**config.mk**
```make
export PLATFORM = asap7
export DESIGN_NAME = regfile_bypass_flat
export DESIGN_NICKNAME = d
export VERILOG_FILES = /design/src/rtl/rf_pkg.sv /design/src/rtl/regfile_bypass_if.sv /design/src/rtl/rf_read_port.sv /design/src/rtl/regfile_bypass.sv /design/src/flat_wrapper.sv
export SDC_FILE = /design/constraint.sdc
export NUM_CORES = 1
export LEC_CHECK = 0
export ABC_AREA = 1
export BUFFER_PORTS_ARGS = -buffer_cell BUFx3_ASAP7_75t_R
export CAP_MARGIN = 20
export CORE_ASPECT_RATIO = 1.2
export CORE_MARGIN = 3
export CORE_UTILIZATION = 60
export CORNER = TC
export DETAILED_ROUTE_END_ITERATION = 16
export PLACE_DENSITY = 0.9
export SYNTH_ARGS = -nofsm -noshare
export SYNTH_HDL_FRONTEND = slang
export SYNTH_SLANG_ARGS = --single-unit
```
**constraint.sdc**
```tcl
# times in ps, capacitances in fF
create_clock -name CLK -period 850 [get_ports CLK]
set_input_delay 85 -clock CLK [delete_from_list [all_inputs] [get_ports CLK]]
set_output_delay 85 -clock CLK [all_outputs]
set_load 0.5 [all_outputs]
```
**src/rtl/rf_pkg.sv**
```systemverilog
// Shared constants, select type and PC index helper for the pipeline register file.
package rf_pkg;
    localparam int RF_DATA_W = 32;
    localparam int RF_ADDR_W = 4;

    typedef logic [RF_ADDR_W-1:0] rf_sel_t;

    // The PC always lives in the highest-numbered register.
    function automatic int pc_idx(input int addr_w);
        return (1 << addr_w) - 1;
    endfunction
endpackage

```
**src/rtl/regfile_bypass_if.sv**
```systemverilog
// Register-file bus: three read ports, one write port, PC load path and issue/busy scoreboard signals.
interface regfile_bypass_if
    import rf_pkg::*;
#(
    parameter int DATA_W = RF_DATA_W,
    parameter int ADDR_W = RF_ADDR_W
);
    logic [ADDR_W-1:0] SA, SB, SD;
    logic [DATA_W-1:0] PA, PB, PD;
    logic [ADDR_W-1:0] C;
    logic [DATA_W-1:0] PW;
    logic              RFLd;
    logic [DATA_W-1:0] PCin;
    logic              HZPCld;
    logic [DATA_W-1:0] PCout;
    logic              ISSUE;
    logic [ADDR_W-1:0] ISSUE_DST;
    logic              BUSY_A, BUSY_B, BUSY_D;

    modport master (
        output SA, SB, SD, C, PW, RFLd, PCin, HZPCld, ISSUE, ISSUE_DST,
        input  PA, PB, PD, PCout, BUSY_A, BUSY_B, BUSY_D
    );

    modport slave (
        input  SA, SB, SD, C, PW, RFLd, PCin, HZPCld, ISSUE, ISSUE_DST,
        output PA, PB, PD, PCout, BUSY_A, BUSY_B, BUSY_D
    );
endinterface

```
**src/rtl/rf_read_port.sv**
```systemverilog
// One combinational read mux with optional write forwarding, zero-register and busy masking.
// Latency 0; no backpressure.
module rf_read_port
    import rf_pkg::*;
#(
    parameter int DATA_W  = RF_DATA_W,
    parameter int ADDR_W  = RF_ADDR_W,
    parameter bit BYPASS  = 1'b1,
    parameter bit ZERO_R0 = 1'b0
) (
    input  logic [(1<<ADDR_W)-1:0][DATA_W-1:0] i_regs,
    input  logic [(1<<ADDR_W)-1:0]             i_busy,
    input  logic [ADDR_W-1:0]                  i_sel,
    input  logic                               i_wr_vld,
    input  logic [ADDR_W-1:0]                  i_wr_addr,
    input  logic [DATA_W-1:0]                  i_wr_dat,
    output logic [DATA_W-1:0]                  o_dat,
    output logic                               o_busy
);
    logic w_fwd;
    logic w_zero;

    // i_wr_vld already excludes discarded R0 writes and writes during reset.
    assign w_fwd  = BYPASS && i_wr_vld && (i_wr_addr == i_sel);
    assign w_zero = ZERO_R0 && (i_sel == '0);

    always_comb begin
        o_dat  = i_regs[i_sel];
        o_busy = i_busy[i_sel];
        if (w_zero) begin
            o_dat  = '0;
            o_busy = 1'b0;
        end else if (w_fwd) begin
            o_dat  = i_wr_dat;
            o_busy = 1'b0;
        end
    end
endmodule

```
**src/rtl/regfile_bypass.sv**
```systemverilog
// Parametrised register file with PC in the top register, write bypass and pending-write scoreboard.
// Reads combinational, writes/busy updates take effect at the next edge; no backpressure.
module regfile_bypass
    import rf_pkg::*;
#(
    parameter int DATA_W  = RF_DATA_W,
    parameter int ADDR_W  = RF_ADDR_W,
    parameter bit BYPASS  = 1'b1,
    parameter bit ZERO_R0 = 1'b0
) (
    input  logic             CLK,
    input  logic             RST,
    regfile_bypass_if.slave  bus
);
    localparam int                NREGS  = 1 << ADDR_W;
    localparam int                PC_IDX = pc_idx(ADDR_W);
    localparam logic [ADDR_W-1:0] PC_SEL = PC_IDX[ADDR_W-1:0];

    logic [NREGS-1:0][DATA_W-1:0] r_regs;
    logic [NREGS-1:0]             r_busy;
    logic [NREGS-1:0]             w_busy_nxt;
    logic                         w_wr_ok;

    // Writes seen while RST is high must not leak through the forwarding path.
    assign w_wr_ok = bus.RFLd && !RST && !(ZERO_R0 && (bus.C == '0));

    always_ff @(posedge CLK or posedge RST) begin
        if (RST) begin
            r_regs <= '0;
        end else begin
            if (w_wr_ok && (bus.C != PC_SEL))
                r_regs[bus.C] <= bus.PW;
            if (w_wr_ok && (bus.C == PC_SEL))
                r_regs[PC_IDX] <= bus.PW;
            else if (bus.HZPCld)
                r_regs[PC_IDX] <= bus.PCin;
        end
    end

    // Clear first, then set, so a new producer supersedes the retiring one.
    always_comb begin
        w_busy_nxt = r_busy;
        if (bus.RFLd)
            w_busy_nxt[bus.C] = 1'b0;
        if (bus.ISSUE && !(ZERO_R0 && (bus.ISSUE_DST == '0)))
            w_busy_nxt[bus.ISSUE_DST] = 1'b1;
    end

    always_ff @(posedge CLK or posedge RST) begin
        if (RST)
            r_busy <= '0;
        else
            r_busy <= w_busy_nxt;
    end

    assign bus.PCout = r_regs[PC_IDX];

    rf_read_port #(.DATA_W(DATA_W), .ADDR_W(ADDR_W), .BYPASS(BYPASS), .ZERO_R0(ZERO_R0)) u_rp_a (
        .i_regs(r_regs), .i_busy(r_busy), .i_sel(bus.SA),
        .i_wr_vld(w_wr_ok), .i_wr_addr(bus.C), .i_wr_dat(bus.PW),
        .o_dat(bus.PA), .o_busy(bus.BUSY_A)
    );

    rf_read_port #(.DATA_W(DATA_W), .ADDR_W(ADDR_W), .BYPASS(BYPASS), .ZERO_R0(ZERO_R0)) u_rp_b (
        .i_regs(r_regs), .i_busy(r_busy), .i_sel(bus.SB),
        .i_wr_vld(w_wr_ok), .i_wr_addr(bus.C), .i_wr_dat(bus.PW),
        .o_dat(bus.PB), .o_busy(bus.BUSY_B)
    );

    rf_read_port #(.DATA_W(DATA_W), .ADDR_W(ADDR_W), .BYPASS(BYPASS), .ZERO_R0(ZERO_R0)) u_rp_d (
        .i_regs(r_regs), .i_busy(r_busy), .i_sel(bus.SD),
        .i_wr_vld(w_wr_ok), .i_wr_addr(bus.C), .i_wr_dat(bus.PW),
        .o_dat(bus.PD), .o_busy(bus.BUSY_D)
    );
endmodule
```
**src/flat_wrapper.sv**
```systemverilog
// flat-port wrapper written by rule: the top's interface ports become plain ports
module regfile_bypass_flat import rf_pkg::*;
#(
    parameter int DATA_W  = RF_DATA_W,
    parameter int ADDR_W  = RF_ADDR_W,
    parameter bit BYPASS  = 1'b1,
    parameter bit ZERO_R0 = 1'b0
)
  (CLK, RST, bus_SA, bus_SB, bus_SD, bus_C, bus_PW, bus_RFLd, bus_PCin, bus_HZPCld, bus_ISSUE, bus_ISSUE_DST, bus_PA, bus_PB, bus_PD, bus_PCout, bus_BUSY_A, bus_BUSY_B, bus_BUSY_D);
  regfile_bypass_if #(.DATA_W(DATA_W), .ADDR_W(ADDR_W)) bus_i ();
  input  logic CLK;
  input  logic RST;
  input wire logic [$bits(bus_i.SA)-1:0] bus_SA;
  input wire logic [$bits(bus_i.SB)-1:0] bus_SB;
  input wire logic [$bits(bus_i.SD)-1:0] bus_SD;
  input wire logic [$bits(bus_i.C)-1:0] bus_C;
  input wire logic [$bits(bus_i.PW)-1:0] bus_PW;
  input wire logic [$bits(bus_i.RFLd)-1:0] bus_RFLd;
  input wire logic [$bits(bus_i.PCin)-1:0] bus_PCin;
  input wire logic [$bits(bus_i.HZPCld)-1:0] bus_HZPCld;
  input wire logic [$bits(bus_i.ISSUE)-1:0] bus_ISSUE;
  input wire logic [$bits(bus_i.ISSUE_DST)-1:0] bus_ISSUE_DST;
  output wire logic [$bits(bus_i.PA)-1:0] bus_PA;
  output wire logic [$bits(bus_i.PB)-1:0] bus_PB;
  output wire logic [$bits(bus_i.PD)-1:0] bus_PD;
  output wire logic [$bits(bus_i.PCout)-1:0] bus_PCout;
  output wire logic [$bits(bus_i.BUSY_A)-1:0] bus_BUSY_A;
  output wire logic [$bits(bus_i.BUSY_B)-1:0] bus_BUSY_B;
  output wire logic [$bits(bus_i.BUSY_D)-1:0] bus_BUSY_D;
  assign bus_i.SA = bus_SA;
  assign bus_i.SB = bus_SB;
  assign bus_i.SD = bus_SD;
  assign bus_i.C = bus_C;
  assign bus_i.PW = bus_PW;
  assign bus_i.RFLd = bus_RFLd;
  assign bus_i.PCin = bus_PCin;
  assign bus_i.HZPCld = bus_HZPCld;
  assign bus_i.ISSUE = bus_ISSUE;
  assign bus_i.ISSUE_DST = bus_ISSUE_DST;
  assign bus_PA = bus_i.PA;
  assign bus_PB = bus_i.PB;
  assign bus_PD = bus_i.PD;
  assign bus_PCout = bus_i.PCout;
  assign bus_BUSY_A = bus_i.BUSY_A;
  assign bus_BUSY_B = bus_i.BUSY_B;
  assign bus_BUSY_D = bus_i.BUSY_D;
  regfile_bypass #(.DATA_W(DATA_W), .ADDR_W(ADDR_W), .BYPASS(BYPASS), .ZERO_R0(ZERO_R0)) u_core (.CLK(CLK), .RST(RST), .bus(bus_i));
endmodule
```
==> results.ini, run 1 <==
[routing]
wl_um = 18800
drtPass1Iterations = 6
vias = 53300
m3_length_um = 9090
drc = 0
routedWlPerCell_um = 2.94
drt-vias-per-instance = 8.33
drt_iter0_drc = 1151
wl_m4_um = 3970
drtAntennaViolNets = 0
wl_m2_um = 5100

[power]
clkPwrFrac_pct = 19.7
ir_drop_mv = 2.30
switching_share_pct = 40.9
power_density_mw_per_mm2 = 3910
p_int_uw = 1650
power_uw = 2800
cellLeakagePower_uw = 0.446
power_switching_uw = 1150
p_seq_share_pct = 37.9
combPwrFrac_pct = 42.4

[sta]
fmax_ghz = 1.62
timing.setup.tns_ps = 0
finalSetupViolations = 0
hold_viol = 0
period_needed_ps = 617
clock_skew_ps = 0
finalMaxSlewViolations = 108
finalCritPeriodShare_pct = 72.5
grt_setup_unrepaired = false
relSlewSlack_pct = -29.4
tightest_slew_ps = 414

[cts]
cts_tree = built
max-clock-path-buffers = 3
clk_latency_ps = 106
clkSinkCount = 528
cts_buffers = 28
root_buffer = BUFx8
cts_setup_buffers = 0
clk_pin_slew_ps = 20
cts_max_level = 1

[worst_setup_path]
crit_top_cell = AOI21x1
crit_type = primary input to output port
end_kind = output port
critPathLaunchType = primary input
worst_path_max_delay_cell = INVx4
required_ps = 765
crit_fanout = 105
arrival_ps = 532
crit_chain = BUFx12, INVx4, BUFx6f, OA21x2, AOI21x1, AOI21x1, OAI21x1, AOI21x1, BUFx3
cpPeakStageDelay_ps = 113

[floorplanning]
pin_count = 220
initial_core_util_pct = 60.5
dieHeight_um = 43.0
coreArea_mm2 = 0.00113
die_area_mm2 = 0.00158
die_w_um = 36.8
rows = 136

[synth]
yosysSeqAreaShare_pct = 29.3
synth.area.top_cells = DFFASRHQNx1 29%, NAND2x1 15%, AOI21x1 13%
synth_top_area_cell = DFFASRHQNx1
yosysWarnings = 1
avgSynthCellArea_um2 = 0.120
ys.flop_type = DFFASRHQNx1
yosysMostFrequentCell = NAND2x1
yosys-top-cells-count = 1145 x NAND2x1, 774 x AOI21x1, 730 x AO21x1, 667 x NOR2x1, 528 x DFFASRHQNx1
synth_cell_type_count = 35
synthDominantCellAreaShare_pct = 29.3
synth_area_um2 = 684
async_reset_ff_share_pct = 100
syn_inst = 5705
ys_ff_latch = 528

[outcome]
violations = max-slew violations
outcome = finished, violations left

[cells_and_area]
final_nets = 6123
drive_gt1_share_pct = 10.8
n_fill_cell = 5301
insertedDiodeCount = 0
synthToLayoutAreaGrowth_pct = 4.70

[placement]
place.detailed.hpwl_um = 11800
portBuffers = 219
gp_congestion = 0.612

[grt]
grt_max_degree = 111
grt_usage_pct = 13.7
grt_pass1_vias = 46900
grt-ovfl-total = 0
grt_pass1_wl_um = 27700

[run]
maxCapViolCount = 0

[min_path]
hp-class = primary input to register

-- routing by layer --
metal	share of wire (%)	GRT usage (%)	up-vias
M6	0.13	0.00769	12
M7	0.15	0.188	-
M2	27	31.5	28300
M4	21	4.48	503
M3	48	28.1	5799
M1	-	-	18600
M5	3.1	2.67	26
-- power by group through the flow --
stage | combinational [µW] | sequential [µW] | clock [µW]
after floorplan | 1010 | 1060 | 0
after global placement | 1140 | 1070 | 0
after detailed placement | 1160 | 1070 | 0
after CTS | 1170 | 1060 | 546
after global routing | 1230 | 1070 | 565
final | 1190 | 1060 | 552
-- path summary, 6_finish.rpt --
check	slack (ps)	depth (start not counted)	endpoint	startpoint
max in group asynchronous	429	5	u_core.r_regs[20]	RST
max	233	9	bus_BUSY_D	bus_SD[0]
min in group asynchronous	13	2	u_core.r_busy[5]	RST
max reg2reg	702	2	u_core.bus.PCout[24]	u_core.bus.PCout[24]
min	6	2	u_core.r_busy[8]	bus_ISSUE_DST[3]
min reg2reg	77	2	u_core.r_regs[49]	u_core.r_regs[49]
-- worst max-delay path: cells and delay by family --
| kind | cells | cell delay [ps] |
|---|---|---|
| buffers and inverters | 4 | 256 |
| AO/OA/AOI/OAI | 5 | 120 |
-- registers in the layout, indices dropped and copies added, names as in the netlist --
| register | count |
|---|---|
| u_core.bus.PCout | 32 |
| u_core.r_busy | 16 |
| u_core.r_regs | 480 |
-- cell families (layout without fill, tap and decap cells) --
kind of cell	after synthesis	count (layout)	share of synthesized area, %
buffers and inverters	1021	845	9.58
AO/OA/AOI/OAI	2138	2138	34.8
XOR/XNOR	9	9	0.211
other	1	528	0.00640
flip-flops	528	528	29.3
AND/OR/NAND/NOR	2008	2008	26.1
-- through the flow --
step / instances / setup WS, ps / instance area (µm²) / hold slack [ps] / utilization (%)
after floorplan: 6232 / 271 / 707 / 71.6 / -
after global placement: 6343 / 259 / 703 / 76.0 / 62.2
after detailed placement: 6343 / 256 / 703 / 76.5 / 62.2
after CTS: 6396 / 255 / 716 / 2.16 / 63.3
after global routing: 6397 / 217 / 716 / 0.303 / 63.4
final: 6397 / 233 / 716 / 6.21 / 63.4
-- layout by cell type (no fill, tap or decap), types with 16 or more instances in the layout --
cell and n:
BUFx16f 26, BUFx6f 33, AO21x1 730, OR2x2 16, NAND2x1 1145, NOR2x1 667, AOI21x1 774, AO21x2 28
AND3x1 16, AOI211x1 192, AND2x2 106, TIEHIx1 528, BUFx3 256, INVx1 475, OAI21x1 317, DFFASRHQNx1 528
NAND2x2 29, OA21x2 81
-- layout make-up --
cell class                      count  area, µm²  share of cell area, %
Tap cell                          341       9.94                   1.39
Inverter                          491       22.5                   3.14
Tie cell                          528       23.1                   3.23
Clock inverter                     13       1.62                  0.226
Sequential cell                   528        200                   28.0
Multi-Input combinational cell   4155        418                   58.4
Timing Repair Buffer              302       29.8                   4.16
Clock buffer                       39       10.7                   1.50
-- timing repair --
item	4_1_cts	5_1_grt
setup endpoints to repair	0	0
hold buffers	1	0
endpoints found under the hold margin	1	0
gates resized for setup	0	0
No activity file was read; power rests on OpenSTA's default activity.
==> inputs of run 2 (changes only) <==
Settings changed: CORE_UTILIZATION 60 to 57.
Clock period 850 ps to 518 ps, I/O delays scaled along.
==> results.ini, run 2 (synthesis results as in run 1) <==
[outcome]
outcome = finished clean

[worst_setup_path]
startpoint = RST
crit_type = primary input to output port
cpPeakStageDelay_ps = 51
required_ps = 466
arrival_ps = 419
crit_fanout = 72
end_kind = output port
crit_top_cell = BUFx3
critPathLaunchType = primary input
timing.rr.start = u_core.r_busy[13]
crit_chain = BUFx2, BUFx3, CKINVDCx16, NAND2x2, OR3x1, NOR2x1, BUFx6f, AND2x2, AOI21x1, BUFx3
worst_path_max_delay_cell = AND2x2

[floorplanning]
coreArea_mm2 = 0.00119
dieHeight_um = 43.9
pin_count = 220
rows = 139
die_area_mm2 = 0.00165
initial_core_util_pct = 57.7
die_w_um = 37.6

[routing]
drtPass1Iterations = 6
drc = 0
drtAntennaViolNets = 0
routedWlPerCell_um = 2.99
wl_m2_um = 5180
top_layer = M7
wl_m4_um = 4230
vias = 55000
drt-vias-per-instance = 8.35
m3_length_um = 9540
drt_iter0_drc = 1181
wl_um = 19700

[cells_and_area]
layout_commonest_cell = NAND2x1
final_nets = 6303
final_cell_mix = 1145 x NAND2x1, 774 x AOI21x1, 730 x AO21x1, 667 x NOR2x1
largest_register_ffs = 480
insertedDiodeCount = 0
drive_gt1_share_pct = 13.3
synthToLayoutAreaGrowth_pct = 7.01
regMostFlops = u_core.r_regs
n_fill_cell = 5164

[sta]
finalSetupViolations = 0
timing.hold.ws_ps = 3.24
finalMaxSlewViolations = 0
relSlewSlack_pct = 7.12
clock_skew_ps = 0
fmax_ghz = 2.13
period_needed_ps = 471
tightest_slew_ps = 297
hold_viol = 0
finalCritPeriodShare_pct = 90.8
grt_setup_unrepaired = false
timing.setup.tns_ps = 0

[power]
ir_drop_mv = 4.07
clkPwrFrac_pct = 19.3
p_seq_share_pct = 37.8
power_density_mw_per_mm2 = 6300
p_int_uw = 2710
cellLeakagePower_uw = 0.466
combPwrFrac_pct = 42.9
power_switching_uw = 1900
switching_share_pct = 41.2

[cts]
cts_buffers = 28
cts_resized = 0
cts_tree = built
clk_latency_ps = 106
root_buffer = BUFx8
clkSinkCount = 528
cts_hold_buf = 143
max-clock-path-buffers = 3
cts_setup_buffers = 0
cts_max_level = 1
clk_pin_slew_ps = 20

[placement]
place.detailed.hpwl_um = 12600
gp_congestion = 0.611
portBuffers = 219

[grt]
grt_pass1_vias = 48600
grt_usage_pct = 13.7
grt_pass1_wl_um = 29100
grt-ovfl-total = 0
grt_max_degree = 132

[run]
maxCapViolCount = 0

[min_path]
hp-class = primary input to register
hp-start = bus_PW[0]

-- run 2: changes by cell type in the layout (fill, tap and decap cells not counted), moves of 5 or more --
cell / previous run / this run
BUFx3: 256 / 264
INVx4: 7 / 12
BUFx6f: 33 / 55
BUFx2: 2 / 143
-- run 2: critical path, delay by kind of cell --
| kind | cells | cell delay, ps |
|---|---|---|
| AOI/OAI and AO/OA | 1 | 13 |
| buffers and inverters | 5 | 151 |
| and+or+nand+nor | 4 | 129 |
-- run 2: path summary, 6_finish.rpt --
| kind | endpoint | slack, ps | cells past startpoint |
|---|---|---|---|
| max | bus_PD[16] | 47 | 10 |
| min | u_core.r_regs[352] | 3 | 3 |
| max reg2reg | u_core.r_busy[13] | 365 | 3 |
| min reg2reg | u_core.r_busy[5] | 75 | 2 |
| max in group asynchronous | u_core.r_regs[119] | 238 | 5 |
| min in group asynchronous | u_core.r_busy[1] | 4 | 3 |
-- run 2: layout make-up --
class                      instances  area, µm²  area share (%)
tap                              348       10.1            1.39
clock buffer                      36       10.2            1.39
sequential                       528        200            27.4
inverter                         491       22.5            3.08
timing repair buffer             482       46.1            6.31
multi-input combinational       4155        418            57.1
tie                              528       23.1            3.16
clock inverter                    16       1.39           0.189
-- run 2: per-stage QoR --
step | setup WS, ps | power [µW] | std cells | area (µm²) | utilization [%]
2_1_floorplan | 5.16 | 3390 | 6232 | 707 | -
3_3_place_gp | 95.3 | 3640 | 6388 | 709 | 59.8
3_5_place_dp | 99.7 | 3680 | 6388 | 709 | 59.8
4_1_cts | 82.4 | 4560 | 6583 | 731 | 61.7
5_1_grt | 29.8 | 4720 | 6584 | 732 | 61.7
6_report | 47.5 | 4610 | 6584 | 732 | 61.7
-- run 2: metal layers --
layer  track usage [%]  vias to the layer above
M5                2.68                       52
M3                28.1                     6375
M1                   -                    19000
M7              0.0399                        -
M6                   0                        8
M4                5.60                      651
M2                30.3                    28900
-- run 2: power by group through the flow --
stage | sequential [µW] | clock (µW) | combinational, µW
floorplan | 1730 | 0 | 1660
global placement | 1760 | 0 | 1880
detailed placement | 1760 | 0 | 1910
CTS | 1740 | 877 | 1950
global route | 1760 | 909 | 2060
finish | 1740 | 888 | 1980
==> inputs of run 3 (changes only) <==
Settings changed: ABC_AREA 1 to not set, SLEW_MARGIN set to 10.
==> results.ini, run 3 <==
[cells_and_area]
final_cell_mix = 1217 x NAND2x1, 730 x OA211x2, 609 x OA21x2, 528 x DFFASRHQNx1, 528 x TIEHIx1
layout_commonest_cell = NAND2x1
n_fill_cell = 5154
drive_gt1_share_pct = 35.2
stdcell_area_um2 = 644
regMostFlops = u_core.r_regs
final_nets = 5435
largest_register_ffs = 480
insertedDiodeCount = 0
synthToLayoutAreaGrowth_pct = 7.44

[routing]
wl_m2_um = 4610
drt_iter0_drc = 1968
drtPass1Iterations = 6
wl_um = 18100
wl_m4_um = 4070
vias = 51000
drt-vias-per-instance = 8.95
routedWlPerCell_um = 3.17
drc = 0
drtAntennaViolNets = 0
m3_length_um = 8540

[sta]
clock_skew_ps = 0
period_needed_ps = 530
fmax_ghz = 1.89
tightest_slew_ps = 361
postLayoutSetupSlackWorst_ps = -12.1
relSlewSlack_pct = -12.7
hold_viol = 0
finalCritPeriodShare_pct = 102
grt_setup_unrepaired = false
finalMaxSlewViolations = 62
finalSetupViolations = 3

[worst_setup_path]
end_kind = output port
path_delay_family = compound AO/OA/AOI/OAI gates
required_ps = 466
arrival_ps = 478
cpPeakStageDelay_ps = 92
crit_type = primary input to output port
critPathBufInv = 3
crit_fanout = 96
crit_chain = BUFx12, BUFx6f, OA211x2, OR3x1, AND4x1, AO221x1, BUFx3
worst_path_max_delay_cell = OA211x2
critPathLaunchType = primary input

[power]
cellLeakagePower_uw = 0.459
ir_drop_mv = 4.04
power_density_mw_per_mm2 = 6460
switching_share_pct = 33.8
power_uw = 4160
p_seq_share_pct = 40.9
clkPwrFrac_pct = 22.5
power_switching_uw = 1410
p_int_uw = 2750
combPwrFrac_pct = 36.5

[placement]
portBuffers = 219
placed_area_um2 = 622
place.detailed.hpwl_um = 10700
gp_congestion = 0.604

[cts]
cts_buffers = 30
clkSinkCount = 528
clk_latency_ps = 107
cts_setup_buffers = 0
cts_max_level = 1
root_buffer = BUFx8
clk_pin_slew_ps = 21
max-clock-path-buffers = 3
cts_tree = built

[synth]
yosysWarnings = 1
ys.flop_type = DFFASRHQNx1
avgSynthCellArea_um2 = 0.123
syn_inst = 4892
synth_cell_type_count = 29
yosys-top-cells-count = 1217 x NAND2x1, 730 x OA211x2, 609 x OA21x2, 528 x DFFASRHQNx1, 420 x BUFx2
synth_top_area_cell = DFFASRHQNx1
synth_area_um2 = 600
synth.area.top_cells = DFFASRHQNx1 33%, NAND2x1 18%, OA211x2 14%
yosysSeqAreaShare_pct = 33.4
yosysMostFrequentCell = NAND2x1
synthDominantCellAreaShare_pct = 33.4
async_reset_ff_share_pct = 100
ys_ff_latch = 528

[floorplanning]
dieHeight_um = 41.5
pin_count = 220
die_area_mm2 = 0.00148
die_w_um = 35.6
coreArea_mm2 = 0.00104
rows = 130
initial_core_util_pct = 57.8

[grt]
grt_pass1_vias = 43600
grt_max_degree = 145
grt_pass1_wl_um = 26000
grt-ovfl-total = 0
grt_usage_pct = 13.9

[outcome]
outcome = finished, violations left
violations = max-slew violations, negative setup slack

[min_path]
hp-class = primary input to register

[run]
maxCapViolCount = 0

[run 3: stage by stage]
stage	worst slack (ps)	setup TNS [ps]	instances	utilization [%]	hold WS, ps
5_1_grt	4.87	0	5696	62.1	0.452
2_1_floorplan	25.3	0	5419	-	55.7
3_5_place_dp	63.4	0	5510	60.0	58.0
4_1_cts	32.2	0	5695	62.1	0.309
6_report	-12.1	-28.2	5696	62.1	4.70
3_3_place_gp	63.3	0	5510	60.0	57.8
[run 3: cell type report]
cell class	instances	area (µm²)	area share, %
Multi-Input combinational cell	3439	340	52.8
Tap cell	326	9.51	1.48
Sequential cell	528	200	31.1
Clock inverter	8	1.17	0.181
Inverter	363	16.4	2.55
Clock buffer	48	12.0	1.86
Timing Repair Buffer	456	41.9	6.51
Tie cell	528	23.1	3.59
[run 3: power by group through the flow]
stage | Clock, µW | Sequential, µW | Combinational, µW
final | 938 | 1700 | 1520
after global routing | 963 | 1720 | 1570
after CTS | 929 | 1700 | 1490
after detailed placement | 0 | 1720 | 1460
after global placement | 0 | 1720 | 1440
after floorplan | 0 | 1700 | 1290
[run 3: worst min-delay path, stage by stage]
cell and delay, ps:
BUFx2 15, BUFx3 29, OA21x2 30
[run 3: metal layers]
metal  track usage, %  share of wire, %  up-vias
M4               6.15                23      812
M3               28.2                47     6094
M5               3.46               4.4       44
M2               30.2                26    26800
M6                  0              0.22        4
M1                  -                 -    17300
M7                  0             0.028        -
[run 3: cells by family (layout without fill, tap and decap cells)]
logic type	count (synthesis)	count (layout)	synth area share [%]
AO/OA/AOI/OAI	1652	1652	30.2
XOR/XNOR	10	10	0.267
buffers and inverters	924	875	9.92
flip-flops	528	528	33.4
other	1	528	0.00729
AND/OR/NAND/NOR	1777	1777	26.2
[run 3: timing repair]
item,CTS,global route
hold buffers,129,1
endpoints found under the hold margin,591,1
resized for setup,0,0
[run 3: path summary, 6_finish.rpt]
kind,cells past startpoint,endpoint,slack (ps),start
worst max-delay path,7,bus_PD[10],-12,bus_SD[0]
worst min-delay path,3,u_core.r_regs[449],5,bus_PW[1]
worst max register to register,4,u_core.bus.PCout[3],321,u_core.bus.PCout[3]
worst min register to register,1,u_core.r_busy[10],59,u_core.r_busy[10]
max in group asynchronous,6,u_core.r_regs[52],198,RST
min in group asynchronous,4,u_core.r_regs[32],10,RST
